The PDK used here is IHP SG13G2 with a modified .lib file: the timing, capacitance and power values were changed, while the .lef, .gds and wire RC files are unchanged. All results below are for the modified .lib, and differ from what the original PDK gives.

==> config.mk <==
export PLATFORM = ihp-sg13g2
export DESIGN_NAME = multicycle_ctrl_fsm_flat
export DESIGN_NICKNAME = d
export VERILOG_FILES = /design/src/rtl/multicycle_ctrl_fsm_pkg.sv /design/src/rtl/multicycle_ctrl_fsm_if.sv /design/src/rtl/multicycle_ctrl_fsm_mem_wait_timer.sv /design/src/rtl/multicycle_ctrl_fsm.sv /design/src/flat_wrapper.sv
export SDC_FILE = /design/constraint.sdc
export NUM_CORES = 1
export LEC_CHECK = 0
export BUFFER_PORTS_ARGS = -buffer_cell sg13g2_buf_2
export CAP_MARGIN = 20
export CORE_AREA = 20 20 83 86
export CTS_CLUSTER_DIAMETER = 200
export DETAILED_ROUTE_END_ITERATION = 12
export DIE_AREA = 0 0 103 106
export GPL_TIMING_DRIVEN = 1
export LIB_FILES = /design/modified/sg13g2_stdcell_typ_1p20V_25C.lib
export PLACE_DENSITY = 0.75
export SLEW_MARGIN = 40
export SYNTH_ARGS = -nofsm -noshare
export SYNTH_HDL_FRONTEND = slang
export SYNTH_SLANG_ARGS = --single-unit
==> constraint.sdc <==
create_clock -name clk -period 3.27 [get_ports clk]
set_input_delay 0.4905 -clock clk [delete_from_list [all_inputs] [get_ports clk]]
set_output_delay 0.4905 -clock clk [all_outputs]
set_load 0.02 [all_outputs]
==> src/rtl/multicycle_ctrl_fsm_pkg.sv <==
// rtl/multicycle_ctrl_fsm_pkg.sv - shared state, opcode and select encodings for the multi-cycle controller
package multicycle_ctrl_fsm_pkg;

  typedef enum logic [3:0] {
    S_IDLE,
    S_FETCH,
    S_DECODE,
    S_MEM_ADDR,
    S_MEM_RD,
    S_LD_WB,
    S_MEM_WR,
    S_R_EXEC,
    S_R_WB,
    S_BRANCH,
    S_TRAP
  } state_t;

  localparam logic [6:0] OPC_RTYPE = 7'b0110011;
  localparam logic [6:0] OPC_LD    = 7'b0000011;
  localparam logic [6:0] OPC_SD    = 7'b0100011;
  localparam logic [6:0] OPC_BEQ   = 7'b1100011;

  localparam logic [1:0] ALUOP_ADD   = 2'b00;
  localparam logic [1:0] ALUOP_SUB   = 2'b01;
  localparam logic [1:0] ALUOP_FUNCT = 2'b10;

  localparam logic [1:0] ALUB_RS2  = 2'b00;
  localparam logic [1:0] ALUB_FOUR = 2'b01;
  localparam logic [1:0] ALUB_IMM  = 2'b10;

  localparam logic [1:0] TRAP_NONE    = 2'b00;
  localparam logic [1:0] TRAP_ILLEGAL = 2'b01;
  localparam logic [1:0] TRAP_TIMEOUT = 2'b10;

  // States that own the memory port and therefore run the wait timer
  function automatic logic is_mem_state(input state_t s);
    return (s == S_FETCH) || (s == S_MEM_RD) || (s == S_MEM_WR);
  endfunction

endpackage

==> src/rtl/multicycle_ctrl_fsm_if.sv <==
// rtl/multicycle_ctrl_fsm_if.sv - shared instruction/data memory request/ack port
interface multicycle_ctrl_fsm_if;
  logic mem_req;
  logic mem_we;
  logic i_or_d;
  logic mem_ack;

  modport master (output mem_req, output mem_we, output i_or_d, input mem_ack);
  modport slave  (input mem_req, input mem_we, input i_or_d, output mem_ack);
endinterface

==> src/rtl/multicycle_ctrl_fsm_mem_wait_timer.sv <==
// rtl/multicycle_ctrl_fsm_mem_wait_timer.sv - counts unacknowledged memory cycles, flags TIMEOUT-1
module multicycle_ctrl_fsm_mem_wait_timer #(
  parameter int TIMEOUT = 16
) (
  input  logic clk,
  input  logic rst_n,
  input  logic clear,
  input  logic count_en,
  output logic expired
);
  localparam int W = (TIMEOUT > 2) ? $clog2(TIMEOUT) : 1;

  logic [W-1:0] cnt;

  assign expired = (cnt == W'(TIMEOUT - 1));

  always_ff @(posedge clk or negedge rst_n) begin
    if (!rst_n) begin
      cnt <= '0;
    end else if (clear) begin
      cnt <= '0;
    end else if (count_en && !expired) begin
      cnt <= cnt + W'(1);
    end
  end
endmodule

==> src/rtl/multicycle_ctrl_fsm.sv <==
// rtl/multicycle_ctrl_fsm.sv - FETCH/DECODE/EXECUTE/MEM/WB sequencer for the RV64 subset datapath
// Optional perf counters cyc_cnt/ret_cnt are built when CTRL_PERF_EN is defined.
module multicycle_ctrl_fsm
  import multicycle_ctrl_fsm_pkg::*;
#(
  parameter int TIMEOUT = 16
`ifdef CTRL_PERF_EN
  , parameter int CNT_W = 32
`endif
) (
  input  logic                  clk,
  input  logic                  rst_n,
  input  logic                  run,
  input  logic [6:0]            opcode,
  input  logic                  alu_zero,
  multicycle_ctrl_fsm_if.master mem,
  output logic                  ir_we,
  output logic                  pc_we,
  output logic                  pc_src,
  output logic                  reg_we,
  output logic                  mem_to_reg,
  output logic                  alu_src_a,
  output logic [1:0]            alu_src_b,
  output logic [1:0]            alu_op,
  output logic                  busy,
  output logic                  trap,
  output logic [1:0]            trap_cause
`ifdef CTRL_PERF_EN
  , output logic [CNT_W-1:0]    cyc_cnt
  , output logic [CNT_W-1:0]    ret_cnt
`endif
);

  state_t     state, state_next;
  logic       mem_req, mem_we, i_or_d;
  logic       retire, expired;
  logic [1:0] cause_next;

  always_ff @(posedge clk or negedge rst_n) begin
    if (!rst_n) begin
      state      <= S_IDLE;
      trap_cause <= TRAP_NONE;
    end else begin
      state <= state_next;
      if (state != S_TRAP && state_next == S_TRAP) trap_cause <= cause_next;
    end
  end

  always_comb begin
    state_next = state;
    cause_next = TRAP_NONE;
    retire     = 1'b0;
    mem_req    = 1'b0;
    mem_we     = 1'b0;
    i_or_d     = 1'b0;
    ir_we      = 1'b0;
    pc_we      = 1'b0;
    pc_src     = 1'b0;
    reg_we     = 1'b0;
    mem_to_reg = 1'b0;
    alu_src_a  = 1'b0;
    alu_src_b  = ALUB_RS2;
    alu_op     = ALUOP_ADD;
    unique case (state)
      S_IDLE: if (run) state_next = S_FETCH;
      S_FETCH: begin
        mem_req   = 1'b1;
        alu_src_b = ALUB_FOUR;
        if (mem.mem_ack) begin
          ir_we      = 1'b1;
          pc_we      = 1'b1;
          state_next = S_DECODE;
        end else if (expired) begin
          state_next = S_TRAP;
          cause_next = TRAP_TIMEOUT;
        end
      end
      S_DECODE: begin
        alu_src_b = ALUB_IMM;
        case (opcode)
          OPC_RTYPE:      state_next = S_R_EXEC;
          OPC_LD, OPC_SD: state_next = S_MEM_ADDR;
          OPC_BEQ:        state_next = S_BRANCH;
          default: begin
            state_next = S_TRAP;
            cause_next = TRAP_ILLEGAL;
          end
        endcase
      end
      S_MEM_ADDR: begin
        alu_src_a  = 1'b1;
        alu_src_b  = ALUB_IMM;
        state_next = (opcode == OPC_SD) ? S_MEM_WR : S_MEM_RD;
      end
      S_MEM_RD: begin
        mem_req = 1'b1;
        i_or_d  = 1'b1;
        if (mem.mem_ack) begin
          state_next = S_LD_WB;
        end else if (expired) begin
          state_next = S_TRAP;
          cause_next = TRAP_TIMEOUT;
        end
      end
      S_LD_WB: begin
        reg_we     = 1'b1;
        mem_to_reg = 1'b1;
        retire     = 1'b1;
      end
      S_MEM_WR: begin
        mem_req = 1'b1;
        mem_we  = 1'b1;
        i_or_d  = 1'b1;
        if (mem.mem_ack) begin
          retire = 1'b1;
        end else if (expired) begin
          state_next = S_TRAP;
          cause_next = TRAP_TIMEOUT;
        end
      end
      S_R_EXEC: begin
        alu_src_a  = 1'b1;
        alu_op     = ALUOP_FUNCT;
        state_next = S_R_WB;
      end
      S_R_WB: begin
        reg_we = 1'b1;
        retire = 1'b1;
      end
      S_BRANCH: begin
        alu_src_a = 1'b1;
        alu_op    = ALUOP_SUB;
        pc_src    = 1'b1;
        pc_we     = alu_zero;
        retire    = 1'b1;
      end
      S_TRAP: state_next = S_TRAP;
      default: state_next = S_IDLE;
    endcase
    // run is only honoured at the instruction boundary
    if (retire) state_next = run ? S_FETCH : S_IDLE;
  end

  assign mem.mem_req = mem_req;
  assign mem.mem_we  = mem_we;
  assign mem.i_or_d  = i_or_d;
  assign busy        = (state != S_IDLE) && (state != S_TRAP);
  assign trap        = (state == S_TRAP);

  multicycle_ctrl_fsm_mem_wait_timer #(.TIMEOUT(TIMEOUT)) u_timer (
    .clk      (clk),
    .rst_n    (rst_n),
    .clear    (is_mem_state(state_next) && (state_next != state)),
    .count_en (mem_req && !mem.mem_ack),
    .expired  (expired)
  );

`ifdef CTRL_PERF_EN
  always_ff @(posedge clk or negedge rst_n) begin
    if (!rst_n) begin
      cyc_cnt <= '0;
      ret_cnt <= '0;
    end else begin
      if (busy)   cyc_cnt <= cyc_cnt + CNT_W'(1);
      if (retire) ret_cnt <= ret_cnt + CNT_W'(1);
    end
  end
`endif

endmodule
==> src/flat_wrapper.sv <==
// flat-port wrapper written by rule: the top's interface ports become plain ports
module multicycle_ctrl_fsm_flat import multicycle_ctrl_fsm_pkg::*;
#(
  parameter int TIMEOUT = 16

)
  (clk, rst_n, run, opcode, alu_zero, ir_we, pc_we, pc_src, reg_we, mem_to_reg, alu_src_a, alu_src_b, alu_op, busy, trap, trap_cause, mem_mem_req, mem_mem_we, mem_i_or_d, mem_mem_ack);
  multicycle_ctrl_fsm_if mem_i ();
  input  logic clk;
  input  logic rst_n;
  input  logic run;
  input  logic [6:0] opcode;
  input  logic alu_zero;
  output logic ir_we;
  output logic pc_we;
  output logic pc_src;
  output logic reg_we;
  output logic mem_to_reg;
  output logic alu_src_a;
  output logic [1:0] alu_src_b;
  output logic [1:0] alu_op;
  output logic busy;
  output logic trap;
  output logic [1:0] trap_cause;
  output wire logic [$bits(mem_i.mem_req)-1:0] mem_mem_req;
  output wire logic [$bits(mem_i.mem_we)-1:0] mem_mem_we;
  output wire logic [$bits(mem_i.i_or_d)-1:0] mem_i_or_d;
  input wire logic [$bits(mem_i.mem_ack)-1:0] mem_mem_ack;
  assign mem_mem_req = mem_i.mem_req;
  assign mem_mem_we = mem_i.mem_we;
  assign mem_i_or_d = mem_i.i_or_d;
  assign mem_i.mem_ack = mem_mem_ack;
  multicycle_ctrl_fsm #(.TIMEOUT(TIMEOUT)) u_core (.clk(clk), .rst_n(rst_n), .run(run), .opcode(opcode), .alu_zero(alu_zero), .mem(mem_i), .ir_we(ir_we), .pc_we(pc_we), .pc_src(pc_src), .reg_we(reg_we), .mem_to_reg(mem_to_reg), .alu_src_a(alu_src_a), .alu_src_b(alu_src_b), .alu_op(alu_op), .busy(busy), .trap(trap), .trap_cause(trap_cause));
endmodule
==> ihp-sg13g2_excerpts/config.mk <==
# From ihp-sg13g2/config.mk (excerpt)
# The design's config.mk overrides what is set with ?=.
export DONT_USE_CELLS += \
sg13g2_lgcp_1 \
sg13g2_sighold \
sg13g2_slgcp_1 \
sg13g2_dfrbp_2
export MIN_ROUTING_LAYER    ?= Metal2
export MAX_ROUTING_LAYER    ?= Metal5
==> ihp-sg13g2_excerpts/tech.lef <==
# From ihp-sg13g2/lef/sg13g2_tech.lef (excerpt)
LAYER Metal2
  TYPE ROUTING ;
  DIRECTION VERTICAL ;
  PITCH 0.48 ;
  WIDTH 0.20 ;
END Metal2
LAYER Metal3
  TYPE ROUTING ;
  DIRECTION HORIZONTAL ;
  PITCH 0.42 ;
  WIDTH 0.20 ;
END Metal3
LAYER Metal4
  TYPE ROUTING ;
  DIRECTION VERTICAL ;
  PITCH 0.48 ;
  WIDTH 0.20 ;
END Metal4
LAYER Metal5
  TYPE ROUTING ;
  DIRECTION HORIZONTAL ;
  PITCH 0.42 ;
  WIDTH 0.20 ;
END Metal5
# From ihp-sg13g2/lef/sg13g2_stdcell.lef (excerpt)
SITE CoreSite
  CLASS CORE ;
  SIZE 0.48 BY 3.78 ;
END CoreSite
==> ihp-sg13g2_excerpts/setRC.tcl <==
# From ihp-sg13g2/setRC.tcl (excerpt)
# Resistance in kohm and capacitance in pF, per um of wire. Final timing uses extracted values instead.
set_layer_rc -layer Metal2 -resistance 2.53519E-03 -capacitance 1.69121E-04
set_layer_rc -layer Metal3 -resistance 1.54329E-03 -capacitance 1.82832E-04
set_layer_rc -layer Metal4 -resistance 6.31424E-04 -capacitance 1.66454E-04
set_layer_rc -layer Metal5 -resistance 6.84051E-04 -capacitance 8.57431E-05
set_wire_rc -signal -resistance 2.07259E-03 -capacitance 1.73072E-04
set_wire_rc -clock -resistance 2.48603E-03 -capacitance 1.44812E-04
==> ihp-sg13g2_excerpts/modified/cells.lib <==
/* modified .lib: these are not the original PDK's values */
/* Excerpt of the modified library that the flow read. It holds, for a selection of cell families,
   the type with the most total area after synthesis (run 1). It also covers part of the worst setup
   path after layout (run 1). Some of that path's arcs have their delay table, with only the index
   points near the path's slews and loads. Of an arc's conditions, only those that set its delay on
   the path are kept. The other tables are samples, cut to their first index points. Everything else
   is left out. */
/* /design/modified/sg13g2_stdcell_typ_1p20V_25C.lib (modified) */
library (sg13g2_stdcell_typ_1p20V_25C) {
  delay_model : table_lookup;
  capacitive_load_unit (1,pf);
  leakage_power_unit : "1pW";
  time_unit : "1ns";
  voltage_unit : "1V";
  nom_voltage : 1.2;
  power_lut_template (POWER_7x7ds1) {
    variable_1 : input_transition_time;
    variable_2 : total_output_net_capacitance;
  }
  lu_table_template (TIMING_DELAY_7x7ds1) {
    variable_1 : input_net_transition;
    variable_2 : total_output_net_capacitance;
  }
  power_lut_template (passive_POWER_7x1ds1) {
    variable_1 : input_transition_time;
  }
  cell (sg13g2_a21oi_1) {
    area : 9.072;
    cell_leakage_power : 40.0669;
    pin (Y) {
      direction : "output";
      function : "!((A1*A2)+B1)";
      internal_power () {
        related_pin : "B1";
        rise_power (POWER_7x7ds1) {
          index_1 ("0.0186, 0.0966, 0.174");
          index_2 ("0.001, 0.0234, 0.039");
          values ( \
            "0.00238116, 0.00285625, 0.00281243", \
            "0.00231805, 0.00259201, 0.00264301", \
            "0.00248156, 0.00251073, 0.00257391" \
          );
        }
      }
    }
    pin (A1) {
      direction : "input";
      capacitance : 0.00256183;
      rise_capacitance : 0.00253803;
      fall_capacitance : 0.00258563;
    }
    pin (A2) {
      direction : "input";
      capacitance : 0.00259207;
      rise_capacitance : 0.00263145;
      fall_capacitance : 0.00255269;
    }
    pin (B1) {
      direction : "input";
      capacitance : 0.00244655;
      rise_capacitance : 0.00250648;
      fall_capacitance : 0.00238662;
    }
  }
  cell (sg13g2_a22oi_1) {
    area : 10.8486;
    pin (Y) {
      direction : "output";
      function : "!((A1*A2)+(B1*B2))";
      timing () {
        related_pin : "B1";
        timing_sense : negative_unate;
        timing_type : combinational;
        when : "(A1 * !A2)";
        cell_fall (TIMING_DELAY_7x7ds1) {
          index_1 ("0.0966, 0.174, 0.3294, 0.6408");
          index_2 ("0.0234, 0.039, 0.0648");
          values ( \
            "0.281826, 0.389169, 0.564883", \
            "0.334251, 0.446603, 0.624464", \
            "0.420154, 0.546349, 0.736429", \
            "0.553891, 0.709162, 0.92825" \
          );
        }
      }
    }
    pin (A1) {
      direction : "input";
      capacitance : 0.00263807;
      rise_capacitance : 0.00261848;
      fall_capacitance : 0.00265765;
    }
    pin (A2) {
      direction : "input";
      capacitance : 0.00263134;
      rise_capacitance : 0.002675;
      fall_capacitance : 0.00258768;
    }
    pin (B1) {
      direction : "input";
      capacitance : 0.00258219;
      rise_capacitance : 0.00269879;
      fall_capacitance : 0.0024656;
    }
    pin (B2) {
      direction : "input";
      capacitance : 0.00256308;
      rise_capacitance : 0.00261697;
      fall_capacitance : 0.0025092;
    }
  }
  cell (sg13g2_and2_1) {
    area : 9.072;
    cell_leakage_power : 81.1899;
    pin (X) {
      direction : "output";
      function : "(A*B)";
      timing () {
        related_pin : "A";
        timing_sense : positive_unate;
        timing_type : combinational;
        cell_rise (TIMING_DELAY_7x7ds1) {
          index_1 ("0.0186, 0.0966");
          index_2 ("0.001, 0.0234");
          values ( \
            "0.0596677, 0.121574", \
            "0.0886385, 0.151421" \
          );
        }
      }
    }
    pin (A) {
      direction : "input";
      capacitance : 0.00292394;
      rise_capacitance : 0.00292603;
      fall_capacitance : 0.00292185;
    }
    pin (B) {
      direction : "input";
      capacitance : 0.00291654;
      rise_capacitance : 0.00297792;
      fall_capacitance : 0.00285515;
    }
  }
  cell (sg13g2_buf_1) {
    area : 7.2576;
    cell_leakage_power : 41.9205;
    pin (X) {
      direction : "output";
      function : "A";
      timing () {
        related_pin : "A";
        timing_sense : positive_unate;
        timing_type : combinational;
        cell_rise (TIMING_DELAY_7x7ds1) {
          index_1 ("0.0186, 0.0966, 0.174");
          index_2 ("0.001, 0.0234");
          values ( \
            "0.0487069, 0.113009", \
            "0.0813148, 0.146243", \
            "0.101712, 0.167363" \
          );
        }
      }
    }
    pin (A) {
      direction : "input";
      capacitance : 0.00199178;
      rise_capacitance : 0.0020176;
      fall_capacitance : 0.00196596;
    }
  }
  cell (sg13g2_dfrbpq_1) {
    area : 48.9888;
    cell_leakage_power : 224.627;
    pin (Q) {
      direction : "output";
      function : "IQ";
      timing () {
        related_pin : "CLK";
        timing_sense : non_unate;
        timing_type : rising_edge;
        cell_rise (TIMING_DELAY_7x7ds1) {
          index_1 ("0.0186, 0.0966");
          index_2 ("0.0234, 0.039, 0.0648");
          values ( \
            "0.347843, 0.415849, 0.528685", \
            "0.407732, 0.47592, 0.588194" \
          );
        }
      }
    }
    pin (CLK) {
      direction : "input";
      capacitance : 0.00288047;
      rise_capacitance : 0.00308812;
      fall_capacitance : 0.0026382;
      internal_power () {
        rise_power (passive_POWER_7x1ds1) {
          index_1 ("0.0186, 0.0966");
          values ( \
            "0.0082851, 0.00799537" \
          );
        }
      }
    }
    pin (D) {
      direction : "input";
      capacitance : 0.0014764;
      rise_capacitance : 0.00146591;
      fall_capacitance : 0.00148691;
    }
    pin (RESET_B) {
      direction : "input";
      capacitance : 0.00529013;
      rise_capacitance : 0.00530045;
      fall_capacitance : 0.00528152;
    }
    ff (IQ,IQN) {
      clear : "RESET_B'";
      clocked_on : "CLK";
      next_state : "D";
    }
  }
  cell (sg13g2_inv_1) {
    area : 5.4432;
    cell_leakage_power : 31.5016;
    pin (Y) {
      direction : "output";
      function : "!(A)";
      timing () {
        related_pin : "A";
        timing_sense : negative_unate;
        timing_type : combinational;
        cell_rise (TIMING_DELAY_7x7ds1) {
          index_1 ("0.0186, 0.0966");
          index_2 ("0.001, 0.0234, 0.039");
          values ( \
            "0.0298188, 0.123101, 0.185799", \
            "0.0577584, 0.1847, 0.249896" \
          );
        }
      }
    }
    pin (A) {
      direction : "input";
      capacitance : 0.00232263;
      rise_capacitance : 0.00236455;
      fall_capacitance : 0.00228073;
    }
  }
  cell (sg13g2_mux2_1) {
    area : 18.144;
    cell_leakage_power : 91.1454;
    pin (X) {
      direction : "output";
      function : "(!S*A0)+(S*A1)";
      timing () {
        related_pin : "A0";
        timing_sense : positive_unate;
        timing_type : combinational;
        cell_rise (TIMING_DELAY_7x7ds1) {
          index_1 ("0.0186, 0.0966");
          index_2 ("0.001, 0.0234, 0.039");
          values ( \
            "0.074652, 0.141382, 0.183326", \
            "0.108209, 0.175254, 0.217289" \
          );
        }
      }
    }
    pin (A0) {
      direction : "input";
      capacitance : 0.00266933;
      rise_capacitance : 0.00271009;
      fall_capacitance : 0.00262856;
    }
    pin (A1) {
      direction : "input";
      capacitance : 0.00276923;
      rise_capacitance : 0.00280982;
      fall_capacitance : 0.00272863;
    }
    pin (S) {
      direction : "input";
      capacitance : 0.0048483;
      rise_capacitance : 0.00489273;
      fall_capacitance : 0.00480387;
    }
  }
  cell (sg13g2_nand2_1) {
    area : 7.2576;
    cell_leakage_power : 38.1854;
    pin (Y) {
      direction : "output";
      function : "!(A*B)";
      timing () {
        related_pin : "A";
        timing_sense : negative_unate;
        timing_type : combinational;
        cell_rise (TIMING_DELAY_7x7ds1) {
          index_1 ("0.0186, 0.0966");
          index_2 ("0.001, 0.0234, 0.039");
          values ( \
            "0.0331683, 0.126816, 0.18994", \
            "0.0638102, 0.189089, 0.254465" \
          );
        }
      }
    }
    pin (A) {
      direction : "input";
      capacitance : 0.00251076;
      rise_capacitance : 0.00254705;
      fall_capacitance : 0.00247447;
    }
    pin (B) {
      direction : "input";
      capacitance : 0.00259096;
      rise_capacitance : 0.00269355;
      fall_capacitance : 0.00248837;
    }
  }
  cell (sg13g2_nor2_1) {
    area : 7.2576;
    cell_leakage_power : 58.0465;
    pin (Y) {
      direction : "output";
      function : "!(A+B)";
      internal_power () {
        related_pin : "B";
        rise_power (POWER_7x7ds1) {
          index_1 ("0.0186, 0.0966, 0.174");
          index_2 ("0.001, 0.0234");
          values ( \
            "0.00148145, 0.00175854", \
            "0.00142613, 0.00159055", \
            "0.00152832, 0.00157588" \
          );
        }
      }
    }
    pin (A) {
      direction : "input";
      capacitance : 0.00322312;
      rise_capacitance : 0.00319291;
      fall_capacitance : 0.00325333;
    }
    pin (B) {
      direction : "input";
      capacitance : 0.0030942;
      rise_capacitance : 0.00317234;
      fall_capacitance : 0.00301606;
    }
  }
  cell (sg13g2_nor4_1) {
    area : 10.8864;
    pin (Y) {
      direction : "output";
      function : "!(A+B+C+D)";
      timing () {
        related_pin : "B";
        timing_sense : negative_unate;
        timing_type : combinational;
        cell_rise (TIMING_DELAY_7x7ds1) {
          index_1 ("0.0186, 0.0966, 0.174, 0.3294");
          index_2 ("0.001, 0.0234, 0.039");
          values ( \
            "0.16535, 0.562946, 0.835976", \
            "0.202692, 0.602119, 0.876043", \
            "0.227665, 0.633415, 0.907912", \
            "0.26289, 0.693158, 0.968963" \
          );
        }
      }
    }
    pin (A) {
      direction : "input";
      capacitance : 0.00316595;
      rise_capacitance : 0.00312954;
      fall_capacitance : 0.00320236;
    }
    pin (B) {
      direction : "input";
      capacitance : 0.00318318;
      rise_capacitance : 0.0031735;
      fall_capacitance : 0.00319285;
    }
    pin (C) {
      direction : "input";
      capacitance : 0.00315067;
      rise_capacitance : 0.00316534;
      fall_capacitance : 0.00313599;
    }
    pin (D) {
      direction : "input";
      capacitance : 0.00300255;
      rise_capacitance : 0.00309993;
      fall_capacitance : 0.00290517;
    }
  }
  cell (sg13g2_o21ai_1) {
    area : 9.072;
    cell_leakage_power : 49.3896;
    pin (Y) {
      direction : "output";
      function : "!((A1+A2)*B1)";
      timing () {
        related_pin : "B1";
        timing_sense : negative_unate;
        timing_type : combinational;
        when : "(!A1 * A2)";
        cell_fall (TIMING_DELAY_7x7ds1) {
          index_1 ("0.174, 0.3294");
          index_2 ("0.001, 0.0234");
          values ( \
            "0.0935347, 0.297987", \
            "0.114718, 0.376059" \
          );
        }
      }
    }
    pin (A1) {
      direction : "input";
      capacitance : 0.00256238;
      rise_capacitance : 0.00263278;
      fall_capacitance : 0.00249198;
    }
    pin (A2) {
      direction : "input";
      capacitance : 0.00253886;
      rise_capacitance : 0.00268093;
      fall_capacitance : 0.00239678;
    }
    pin (B1) {
      direction : "input";
      capacitance : 0.00243932;
      rise_capacitance : 0.00250771;
      fall_capacitance : 0.00237093;
    }
  }
  cell (sg13g2_or2_1) {
    area : 9.072;
    cell_leakage_power : 44.809;
    pin (X) {
      direction : "output";
      function : "(A+B)";
      timing () {
        related_pin : "A";
        timing_sense : positive_unate;
        timing_type : combinational;
        cell_rise (TIMING_DELAY_7x7ds1) {
          index_1 ("0.174, 0.3294");
          index_2 ("0.0234, 0.039");
          values ( \
            "0.256961, 0.31735", \
            "0.307817, 0.368062" \
          );
        }
      }
    }
    pin (A) {
      direction : "input";
      capacitance : 0.00185156;
      rise_capacitance : 0.00184448;
      fall_capacitance : 0.00185864;
    }
    pin (B) {
      direction : "input";
      capacitance : 0.00172284;
      rise_capacitance : 0.00176172;
      fall_capacitance : 0.00168395;
    }
  }
}
Results with the modified .lib:
Cells and area after synthesis (run 1), for the excerpt's cell types
{ "synth_cell_usage": {"columns": ["lib_cell", "n", "area_um2"], "rows": [
  ["dfrbpq_1", 10, 489.9],
  ["nor2_1", 19, 137.9],
  ["a21oi_1", 12, 108.9],
  ["o21ai_1", 10, 90.7],
  ["nand2_1", 10, 72.6],
  ["inv_1", 12, 65.3],
  ["nor4_1", 5, 54.4],
  ["a22oi_1", 4, 43.4],
  ["buf_1", 5, 36.3],
  ["or2_1", 3, 27.2],
  ["and2_1", 2, 18.1],
  ["mux2_1", 1, 18.1],
  ["other types (12)", 44, 459.0],
  ["total", 137, 1621.9]
]} }

Worst setup path after layout (run 1), arc by arc
With extracted wires. A load is pins plus wire; the timer also models wire resistance, so a delay can differ from the table's value at that load.
{ "layout_path_start": {"path_type": "flip-flop to flip-flop", "launch_clk_at_ns": 0.1456} }
{ "layout_path_arcs": {"columns": ["lib_cell", "pins", "edge_in_out", "input_wire_delay_ns", "in_slew_ns", "load_pF", "arc_delay_ns", "t_out_ns"], "rows": [
  ["dfrbpq_1", "CLK to Q", "rise to rise", 0.0000, 0.0483, 0.0289, 0.3943, 0.5399],
  ["or2_1", "A to X", "rise to rise", 0.0007, 0.1931, 0.0355, 0.3098, 0.8504],
  ["a21oi_2", "B1 to Y", "rise to fall", 0.0004, 0.2084, 0.0045, 0.1017, 0.9524],
  ["nor4_1", "B to Y", "fall to rise", 0.0000, 0.0993, 0.0094, 0.3534, 1.3059],
  ["a221oi_1", "C1 to Y", "rise to fall", 0.0001, 0.3145, 0.0199, 0.3088, 1.6148],
  ["nor4_1", "B to Y", "fall to rise", 0.0002, 0.2897, 0.0078, 0.3835, 1.9985],
  ["a22oi_1", "B1 to Y", "rise to fall", 0.0000, 0.3158, 0.0261, 0.4338, 2.4323],
  ["a22oi_1", "A2 to Y", "fall to rise", 0.0004, 0.4271, 0.0057, 0.3052, 2.7378],
  ["o21ai_1", "B1 to Y", "rise to fall", 0.0001, 0.2027, 0.0021, 0.1082, 2.8461]
]} }
{ "layout_capture": {"arrival_time_ns": 2.8461, "t_required_ns": 3.2075, "setup_slack_ns": 0.3614} }

Results with the modified .lib:
==> results.sh, run 1 <==
export IMPL_outcome="complete, no violations"
export IMPL_fin_cells=168
export IMPL_ys_ff_latch=10
export IMPL_peakVddDrop_mv=1.217
export IMPL_antenna_found_initial=0
export IMPL_grt_overflow_total=0
export IMPL_mostFrequentLayoutCells="buf_2, nor2_1, a21oi_1, inv_1"
export IMPL_slew_headroom_pct=79.21
export IMPL_synth_nets=149
export IMPL_clk_path_buf_depth=2
export IMPL_htree_levels=1
export IMPL_required_ns=3.21
export IMPL_dr_pass1_iters=4
export IMPL_fmax_mhz=343.8
export IMPL_powerDensity_nw_per_um2=290.2
export IMPL_ios=29
export IMPL_track_usage_pct=5.000
export IMPL_worst_ep_arrival_time_ns=2.85
export IMPL_hold_depth=2
export IMPL_die_x_um=103
export IMPL_core_um2=3774
export IMPL_grt_max_degree=9
export IMPL_cap_violations=0
export IMPL_wl_per_cell_um=23.41
export IMPL_dp_hpwl_um=3235
export IMPL_setup_viol=0
export IMPL_cp_slowest_stage_delay_ns=0.43
export IMPL_taps=0
export IMPL_cp_end_kind="flop"
export IMPL_hold_slack_ns=0.4872
export IMPL_final_common_cell="buf_2"
export IMPL_cp_slowest_cell="a22oi_1"
export IMPL_hold_violations=0
export IMPL_critical_path_class="flop to flop"
export IMPL_p_leak_uw=0.06535
export IMPL_syn_area_per_cell_um2=11.84
export IMPL_worst_slew_pin_slew_ns=0.5212
export IMPL_die_y_um=106
export IMPL_initial_utilization_pct=42.98
export IMPL_rows=16
export IMPL_cts_tree="done"
export IMPL_layout_setup_ws_ns=0.3614
export IMPL_numCtsBuffers=3
export IMPL_syn_area_um2=1622
export IMPL_critPathLaunchType="flop"
export IMPL_drv_slew=0
export IMPL_die_area_um2=10920
export IMPL_drt_iter0_drc=71
export IMPL_dp_cells=162
export IMPL_viasPerCell=6.488
export IMPL_rsz0062_at_grt="no"
export IMPL_postCtsHoldBufs=0
export IMPL_cp_depth=8
export IMPL_synth_main_ff_cell="dfrbpq_1"
export IMPL_clk_latency_ns=0.16
export IMPL_n_antenna_cell=0
export IMPL_fin_crit_ns=2.909
export IMPL_port_buffers=28
export IMPL_yosys_warnings=1
export IMPL_drv_fanout=0
export IMPL_fin_tns_setup_ns=0
export IMPL_nets=182
export IMPL_crit_fanout=7
export IMPL_syn_instance_count=137
export IMPL_cts_num_sinks=10
export IMPL_synth_distinct_cells=24
export IMPL_pre_cts_ws_ns=0.2929
export IMPL_clk_pin_slew_ns=0.06
export IMPL_cts_resized_gates=0
export IMPL_worst_r2r_cell_count=8
export IMPL_gp_congestion=0.5196
export IMPL_path_delay_family="compound AO/OA/AOI/OAI gates"
export IMPL_cts_root_buf="buf_2"
export IMPL_cts_setup_buffers=0
export IMPL_drive_gt1_share_pct=20.83
export IMPL_routed_wl_um=3933
export IMPL_grt_pass1_vias=1037
export IMPL_yosysSeqAreaShare_pct=30.20
export IMPL_fin_crit_sh_pct=88.95
export IMPL_skew_ns=0.01079
export IMPL_syn2layout_area_growth_pct=17.11
export IMPL_grt_pass1_wl_um=6285
export IMPL_vias=1090
export IMPL_cp_cell_sequence="or2_1 -> a21oi_2 -> nor4_1 -> a221oi_1 -> nor4_1 -> a22oi_1 -> a22oi_1 -> o21ai_1"
export IMPL_worst_path_buf_inv=0
export IMPL_fin_util_pct=50.34
export IMPL_drtAntennaViolNets=0
export IMPL_hold_path_class="flop to flop"
export IMPL_drc=0
==> final cells by class <==
| class | count | area, µm² |
|---|---|---|
| Multi-Input combinational cell | 106 | 994.3 |
| Inverter | 12 | 65.32 |
| Sequential cell | 10 | 489.9 |
| Timing Repair Buffer | 37 | 323.0 |
| Clock buffer | 3 | 27.22 |
| Fill cell | 241 | 1874 |
==> synth_stat cells, types with 2 or more instances <==
cell / n / area share (%)
a21o_1: 2 / 1.6
a21oi_1: 12 / 6.7
a221oi_1: 5 / 4.5
a22oi_1: 4 / 2.7
and2_1: 2 / 1.1
buf_1: 5 / 2.2
buf_2: 4 / 2.2
dfrbpq_1: 10 / 30
inv_1: 12 / 4.0
nand2_1: 10 / 4.5
nand2b_1: 8 / 4.5
nand3_1: 7 / 3.9
nand3b_1: 2 / 1.6
nand4_1: 2 / 1.3
nor2_1: 19 / 8.5
nor2b_1: 5 / 2.8
nor3_1: 6 / 3.4
nor4_1: 5 / 3.4
o21ai_1: 10 / 5.6
or2_1: 3 / 1.7
==> per-stage QoR <==
step	instance area (µm²)	total power (µW)
after floorplan	1622	419.2
after global placement	1849	500.7
after detailed placement	1849	510.1
after CTS	1876	547.9
after global routing	1900	596.2
final	1900	551.3
==> sequential cells by signal (all words and copies together) (netlist names) <==
register / count
u_core.u_timer.cnt: 4
u_core.state: 4
u_core.trap_cause: 2
==> cell families (layout without fill, tap and decap cells) <==
family	Yosys count	in the layout	share of synthesized area, %
AOI/OAI and AO/OA	34	34	21.92
DFF	10	10	30.20
muxes	1	1	1.119
and+or+nand+nor	71	71	38.26
buffers and inverters	21	52	8.502
==> path summary, 6_finish.rpt <==
check / start / to / slack, ns
max in group asynchronous: rst_n / u_core.u_timer.cnt[3]$_DFFE_PN0P_ / 2.43
min: u_core.trap_cause[1]$_DFFE_PN0P_ / u_core.trap_cause[1]$_DFFE_PN0P_ / 0.49
min reg2reg: u_core.trap_cause[1]$_DFFE_PN0P_ / u_core.trap_cause[1]$_DFFE_PN0P_ / 0.49
max reg2reg: u_core.state[3]$_DFF_PN0_ / u_core.u_timer.cnt[2]$_DFFE_PN0P_ / 0.36
min in group asynchronous: rst_n / u_core.state[1]$_DFF_PN0_ / 0.62
max: u_core.state[3]$_DFF_PN0_ / u_core.u_timer.cnt[2]$_DFFE_PN0P_ / 0.36
==> power by group <==
group          total (µW)  internal (µW)  switching, µW
Sequential            183            161           22.4
Clock                36.7           12.6           24.1
Combinational         332            115            216
Total                 551            289            263
==> worst reg2reg max path: stages (launching register included) <==
cell and delay, ns:
dfrbpq_1 0.39, or2_1 0.31, a21oi_2 0.10, nor4_1 0.35
a221oi_1 0.31, nor4_1 0.38, a22oi_1 0.43, a22oi_1 0.31
o21ai_1 0.11
==> routing by layer <==
layer | vias to the layer above | global-route usage [%] | share of wire (%) | wire length [µm]
Metal5 | - | 0 | 0 | 0
Metal4 | 0 | 0 | 4.8 | 189
Metal3 | 47 | 6.649 | 40 | 1564
Metal2 | 498 | 14.57 | 55 | 2179
Metal1 | 545 | - | - | -
(Power assumes the default switching activity.)
==> run 2, diff against run 1 <==
==> constraint.sdc (replaced) <==
create_clock -name clk -period 3.4 [get_ports clk]
set_input_delay 0.51 -clock clk [delete_from_list [all_inputs] [get_ports clk]]
set_output_delay 0.51 -clock clk [all_outputs]
set_load 0.02 [all_outputs]
Results with the modified .lib:
==> run 2 against run 1 <==
Clock skew down 0.0016 ns. Sequential cell count unchanged. Register-to-register slack better by 0.06 ns. Wire length up 0.20%.
==> results.sh, run 2 (synthesis gave the netlist of run 1 again) <==
export IMPL_outcome="complete, no violations"
export IMPL_hold_slack_ns=0.4950
export IMPL_powerDensity_nw_per_um2=285.2
export IMPL_rr_startpoint="u_core.u_timer.cnt[0]$_DFFE_PN0P_"
export IMPL_dr_pass1_iters=4
export IMPL_drive_gt1_share_pct=20.36
export IMPL_largestRegisters="u_core.state x4, u_core.u_timer.cnt x4, u_core.trap_cause x2"
export IMPL_critPathLaunchType="flop"
export IMPL_track_usage_pct=5.125
export IMPL_fin_cells=167
export IMPL_cts_num_sinks=10
export IMPL_rows=16
export IMPL_n_antenna_cell=0
export IMPL_register_area_um2=489.9
export IMPL_drt_iter0_drc=113
export IMPL_slew_headroom_pct=78.87
export IMPL_port_buffers=28
export IMPL_multi_input_area_um2=994.3
export IMPL_taps=0
export IMPL_worst_slew_pin_slew_ns=0.5298
export IMPL_drv_slew=0
export IMPL_skew_ns=0.009205
export IMPL_wl_per_cell_um=23.60
export IMPL_initial_utilization_pct=42.98
export IMPL_required_ns=3.31
export IMPL_die_x_um=103
export IMPL_nets=181
export IMPL_cp_end_kind="flop"
export IMPL_min_delay_start="u_core.trap_cause[1]$_DFFE_PN0P_"
export IMPL_ios=29
export IMPL_critical_path_class="flop to flop"
export IMPL_die_y_um=106
export IMPL_clk_path_buf_depth=2
export IMPL_fin_crit_sh_pct=87.68
export IMPL_cp_slowest_cell="nand4_1"
export IMPL_routed_wl_um=3941
export IMPL_clk_pin_slew_ns=0.06
export IMPL_grt_overflow_total=0
export IMPL_final_common_cell="buf_2"
export IMPL_antenna_found_initial=0
export IMPL_drv_fanout=0
export IMPL_place_area_um2=1847
export IMPL_critPathLaunch="u_core.u_timer.cnt[0]$_DFFE_PN0P_"
export IMPL_dp_hpwl_um=3270
export IMPL_cp_slowest_stage_delay_ns=0.49
export IMPL_fmax_mhz=335.4
export IMPL_fin_area_um2=1896
export IMPL_grt_pass1_wl_um=6451
export IMPL_grt_max_degree=9
export IMPL_viasPerCell=6.419
export IMPL_mostFrequentLayoutCells="buf_2, nor2_1, a21oi_1, inv_1"
export IMPL_clk_latency_ns=0.15
export IMPL_htree_levels=1
export IMPL_die_area_um2=10920
export IMPL_hold_path_class="flop to flop"
export IMPL_worst_ep_arrival_time_ns=2.90
export IMPL_dp_cells=162
export IMPL_nFillCells=233
export IMPL_drtAntennaViolNets=0
export IMPL_p_leak_uw=0.06600
export IMPL_cap_violations=0
export IMPL_peakVddDrop_mv=1.409
export IMPL_fin_util_pct=50.24
export IMPL_vias=1072
export IMPL_numCtsBuffers=3
export IMPL_crit_fanout=7
export IMPL_drc=0
export IMPL_setup_viol=0
export IMPL_fin_tns_setup_ns=0
export IMPL_fin_crit_ns=2.981
export IMPL_cp_cell_sequence="nand4_1 -> a21oi_2 -> nor4_1 -> a221oi_1 -> o21ai_1 -> a221oi_1 -> buf_1 -> nand3_1 -> o21ai_1"
export IMPL_gp_congestion=0.5179
export IMPL_hold_violations=0
export IMPL_syn2layout_area_growth_pct=16.89
export IMPL_cts_root_buf="buf_2"
export IMPL_core_um2=3774
export IMPL_rsz0062_at_grt="no"
export IMPL_cts_tree="done"
export IMPL_grt_pass1_vias=1013
==> run 2: changes by cell type in the layout (fill, tap and decap cells not counted) <==
| cell | before | now |
|---|---|---|
| buf_2 | 33 | 31 |
| buf_4 | 0 | 1 |
==> run 2: final timing paths <==
| path | endpoint | slack [ns] | cells past startpoint |
|---|---|---|---|
| worst max register to register | u_core.u_timer.cnt[1]$_DFFE_PN0P_ | 0.42 | 9 |
| worst max-delay path | u_core.u_timer.cnt[1]$_DFFE_PN0P_ | 0.42 | 9 |
| worst min register to register | u_core.trap_cause[1]$_DFFE_PN0P_ | 0.50 | 2 |
| max in group asynchronous | u_core.u_timer.cnt[1]$_DFFE_PN0P_ | 2.50 | 2 |
| worst min-delay path | u_core.trap_cause[1]$_DFFE_PN0P_ | 0.50 | 2 |
| min in group asynchronous | u_core.state[3]$_DFF_PN0_ | 0.63 | 1 |
==> run 2: worst max-delay path: cells and delay by family (launching register included) <==
kind	cells	cell delay, ns
AO/OA/AOI/OAI	5	1.36
AND/OR/NAND/NOR	3	0.82
flip-flops	1	0.38
buffers and inverters	1	0.19
==> run 2: routing by layer <==
layer   wire, µm  share of wire, %  vias up  GRT usage (%)
Metal3      1570                40       38          6.320
Metal5         0                 0        -              0
Metal4       161               4.1        0         0.2759
Metal1         -                 -      546              -
Metal2      2209                56      488          15.36
==> run 2: cell type report <==
cell class	instances	share of cell area [%]
Timing Repair Buffer	36	16.84
Sequential cell	10	25.84
Clock buffer	3	1.435
Multi-Input combinational cell	106	52.44
Inverter	12	3.445
==> run 2: what timing repair did <==
| item | 4_1_cts | 5_1_grt |
|---|---|---|
| resized for setup | 0 | 0 |
| setup buffers | 0 | 2 |
| hold buffers | 0 | 0 |
| endpoints found under the setup margin | 0 | 1 |
==> run 2: per-stage QoR <==
stage          setup WS, ns  total power (µW)
4_1_cts              0.4475             524.4
2_1_floorplan         1.078             403.2
3_5_place_dp         0.4541             489.9
6_report             0.4189             540.7
3_3_place_gp         0.6080             480.9
5_1_grt              0.1394             587.7
==> run 2: power breakdown <==
group	total, µW	internal, µW	switching [µW]
clock	34.5	12.1	22.4
combinational	332	119	213
sequential	175	155	20.0
total	541	286	255
==> run 3, diff against run 2 <==
--- a/config.mk
+++ b/config.mk
@@ -13,7 +13,7 @@
 export DIE_AREA = 0 0 103 106
 export GPL_TIMING_DRIVEN = 1
 export LIB_FILES = /design/modified/sg13g2_stdcell_typ_1p20V_25C.lib
-export PLACE_DENSITY = 0.75
+export PLACE_DENSITY = 0.65
 export SLEW_MARGIN = 40
 export SYNTH_ARGS = -nofsm -noshare
 export SYNTH_HDL_FRONTEND = slang
Results with the modified .lib:
==> run 3 against run 2 <==
Clock skew shrank 0.0030 ns. Largest cell class unchanged. Sequential power about the same. Worst hold slack worse by 0.0068 ns. Global-route usage decreased by 0.067 points. Cell area decreased by 0.38%. Final cell count fell by 0.60%. Sequential share of layout area grew 0.099 points. Count of clock-buffer cells in the layout unchanged. Power shrank 1.1%. Maximum frequency grew 2.6%.
==> results.sh, run 3 (synthesis gave the netlist of run 1 again) <==
export IMPL_fin_crit_sh_pct=85.45
export IMPL_die_x_um=103
export IMPL_die_area_um2=10920
export IMPL_setup_viol=0
export IMPL_clk_latency_ns=0.16
export IMPL_numCtsBuffers=3
export IMPL_syn2layout_area_growth_pct=16.44
export IMPL_routed_wl_um=3786
export IMPL_critical_path_class="flop to flop"
export IMPL_wl_metal4_um=166
export IMPL_final_common_cell="buf_2"
export IMPL_wl_per_cell_um=22.81
export IMPL_rows=16
export IMPL_metal3_length_um=1580
export IMPL_cts_num_sinks=10
export IMPL_drtAntennaViolNets=0
export IMPL_postCtsHoldBufs=0
export IMPL_crit_fanout=7
export IMPL_antenna_found_initial=0
export IMPL_fmax_mhz=344.2
export IMPL_peakVddDrop_mv=4.258
export IMPL_cap_violations=0
export IMPL_fin_util_pct=50.05
export IMPL_nFillCells=246
export IMPL_fin_tns_setup_ns=0
export IMPL_taps=0
export IMPL_vias=1053
export IMPL_grt_pass1_vias=988
export IMPL_hold_violations=0
export IMPL_min_delay_start="u_core.trap_cause[1]$_DFFE_PN0P_"
export IMPL_worst_slew_pin_slew_ns=0.5462
export IMPL_cts_tree="done"
export IMPL_cts_root_buf="buf_2"
export IMPL_ios=29
export IMPL_drt_iter0_drc=132
export IMPL_critPathLaunch="u_core.u_timer.cnt[0]$_DFFE_PN0P_"
export IMPL_drv_fanout=0
export IMPL_rr_startpoint="u_core.u_timer.cnt[0]$_DFFE_PN0P_"
export IMPL_dp_hpwl_um=3146
export IMPL_port_buffers=28
export IMPL_grt_max_degree=9
export IMPL_drive_gt1_share_pct=20.48
export IMPL_die_y_um=106
export IMPL_worst_ep_arrival_time_ns=2.84
export IMPL_clk_path_buf_depth=2
export IMPL_cts_resized_gates=0
export IMPL_largestRegisters="u_core.state x4, u_core.u_timer.cnt x4, u_core.trap_cause x2"
export IMPL_grt_pass1_wl_um=6148
export IMPL_htree_levels=1
export IMPL_rsz0062_at_grt="no"
export IMPL_viasPerCell=6.343
export IMPL_drc=0
export IMPL_cp_end_kind="flop"
export IMPL_initial_utilization_pct=42.98
export IMPL_register_area_um2=489.9
export IMPL_powerDensity_nw_per_um2=283.0
export IMPL_skew_ns=0.006247
export IMPL_p_leak_uw=0.06509
export IMPL_critPathLaunchType="flop"
export IMPL_drv_slew=0
export IMPL_multi_input_area_um2=994.3
export IMPL_track_usage_pct=5.057
export IMPL_slew_headroom_pct=78.22
export IMPL_grt_overflow_total=0
export IMPL_finalPower_uw=534.6
export IMPL_hold_path_class="flop to flop"
export IMPL_n_antenna_cell=0
export IMPL_required_ns=3.33
export IMPL_dr_pass1_iters=4
export IMPL_outcome="complete, no violations"
export IMPL_gp_congestion=0.5274
export IMPL_clk_pin_slew_ns=0.06
export IMPL_core_um2=3774
export IMPL_nets=180
export IMPL_mostFrequentLayoutCells="buf_2, nor2_1, a21oi_1, inv_1"
export IMPL_wl_metal2_um=2039
export IMPL_fin_crit_ns=2.905
[run 3: critical path: stages, from the launching register on]
cell and delay (ns):
dfrbpq_1 0.39, nand4_1 0.46, a21oi_2 0.23, nor4_1 0.16
a221oi_1 0.41, o21ai_1 0.24, a221oi_1 0.28, buf_1 0.19
nand3_1 0.16, o21ai_1 0.17
[run 3: what timing repair did]
action | in CTS | in global routing
setup buffers | 0 | 1
endpoints found under the hold margin | 0 | 0
setup endpoints to repair | 0 | 1
[run 3: metal layers]
layer	GRT usage [%]	up-vias	part of all wire, %
Metal5	0	-	0
Metal1	-	542	-
Metal3	7.242	36	42
Metal2	14.02	475	54
Metal4	0	0	4.4
[run 3: final cells by class]
class                           count  area share [%]
Clock buffer                        3           1.441
Inverter                           12           3.458
Multi-Input combinational cell    106           52.64
Sequential cell                    10           25.94
Timing Repair Buffer               35           16.52
[run 3: path summary, 6_finish.rpt]
check,cells past startpoint,slack (ns),endpoint
worst max-delay path,9,0.49,u_core.u_timer.cnt[1]$_DFFE_PN0P_
min in group asynchronous,1,0.62,u_core.u_timer.cnt[1]$_DFFE_PN0P_
worst min-delay path,2,0.49,u_core.trap_cause[1]$_DFFE_PN0P_
worst min register to register,2,0.49,u_core.trap_cause[1]$_DFFE_PN0P_
worst max register to register,9,0.49,u_core.u_timer.cnt[1]$_DFFE_PN0P_
max in group asynchronous,2,2.53,u_core.state[0]$_DFF_PN0_
[run 3: stage by stage]
| step | std cells | hold slack, ns | instance area, µm² | worst slack [ns] |
|---|---|---|---|---|
| 4_1_cts | 165 | 0.4953 | 1874 | 0.3615 |
| 6_report | 166 | 0.4882 | 1889 | 0.4948 |
| 3_3_place_gp | 162 | 0.4630 | 1847 | 0.5613 |
| 3_5_place_dp | 162 | 0.4702 | 1847 | 0.4350 |
| 5_1_grt | 166 | 0.5325 | 1889 | 0.2320 |
| 2_1_floorplan | 137 | 0.4587 | 1622 | 1.078 |
[run 3: where the power goes]
part	internal, µW	switching, µW	total [µW]
Clock	12.1	23.3	35.4
Combinational	117	209	326
Sequential	155	18.9	173
Total	283	251	535
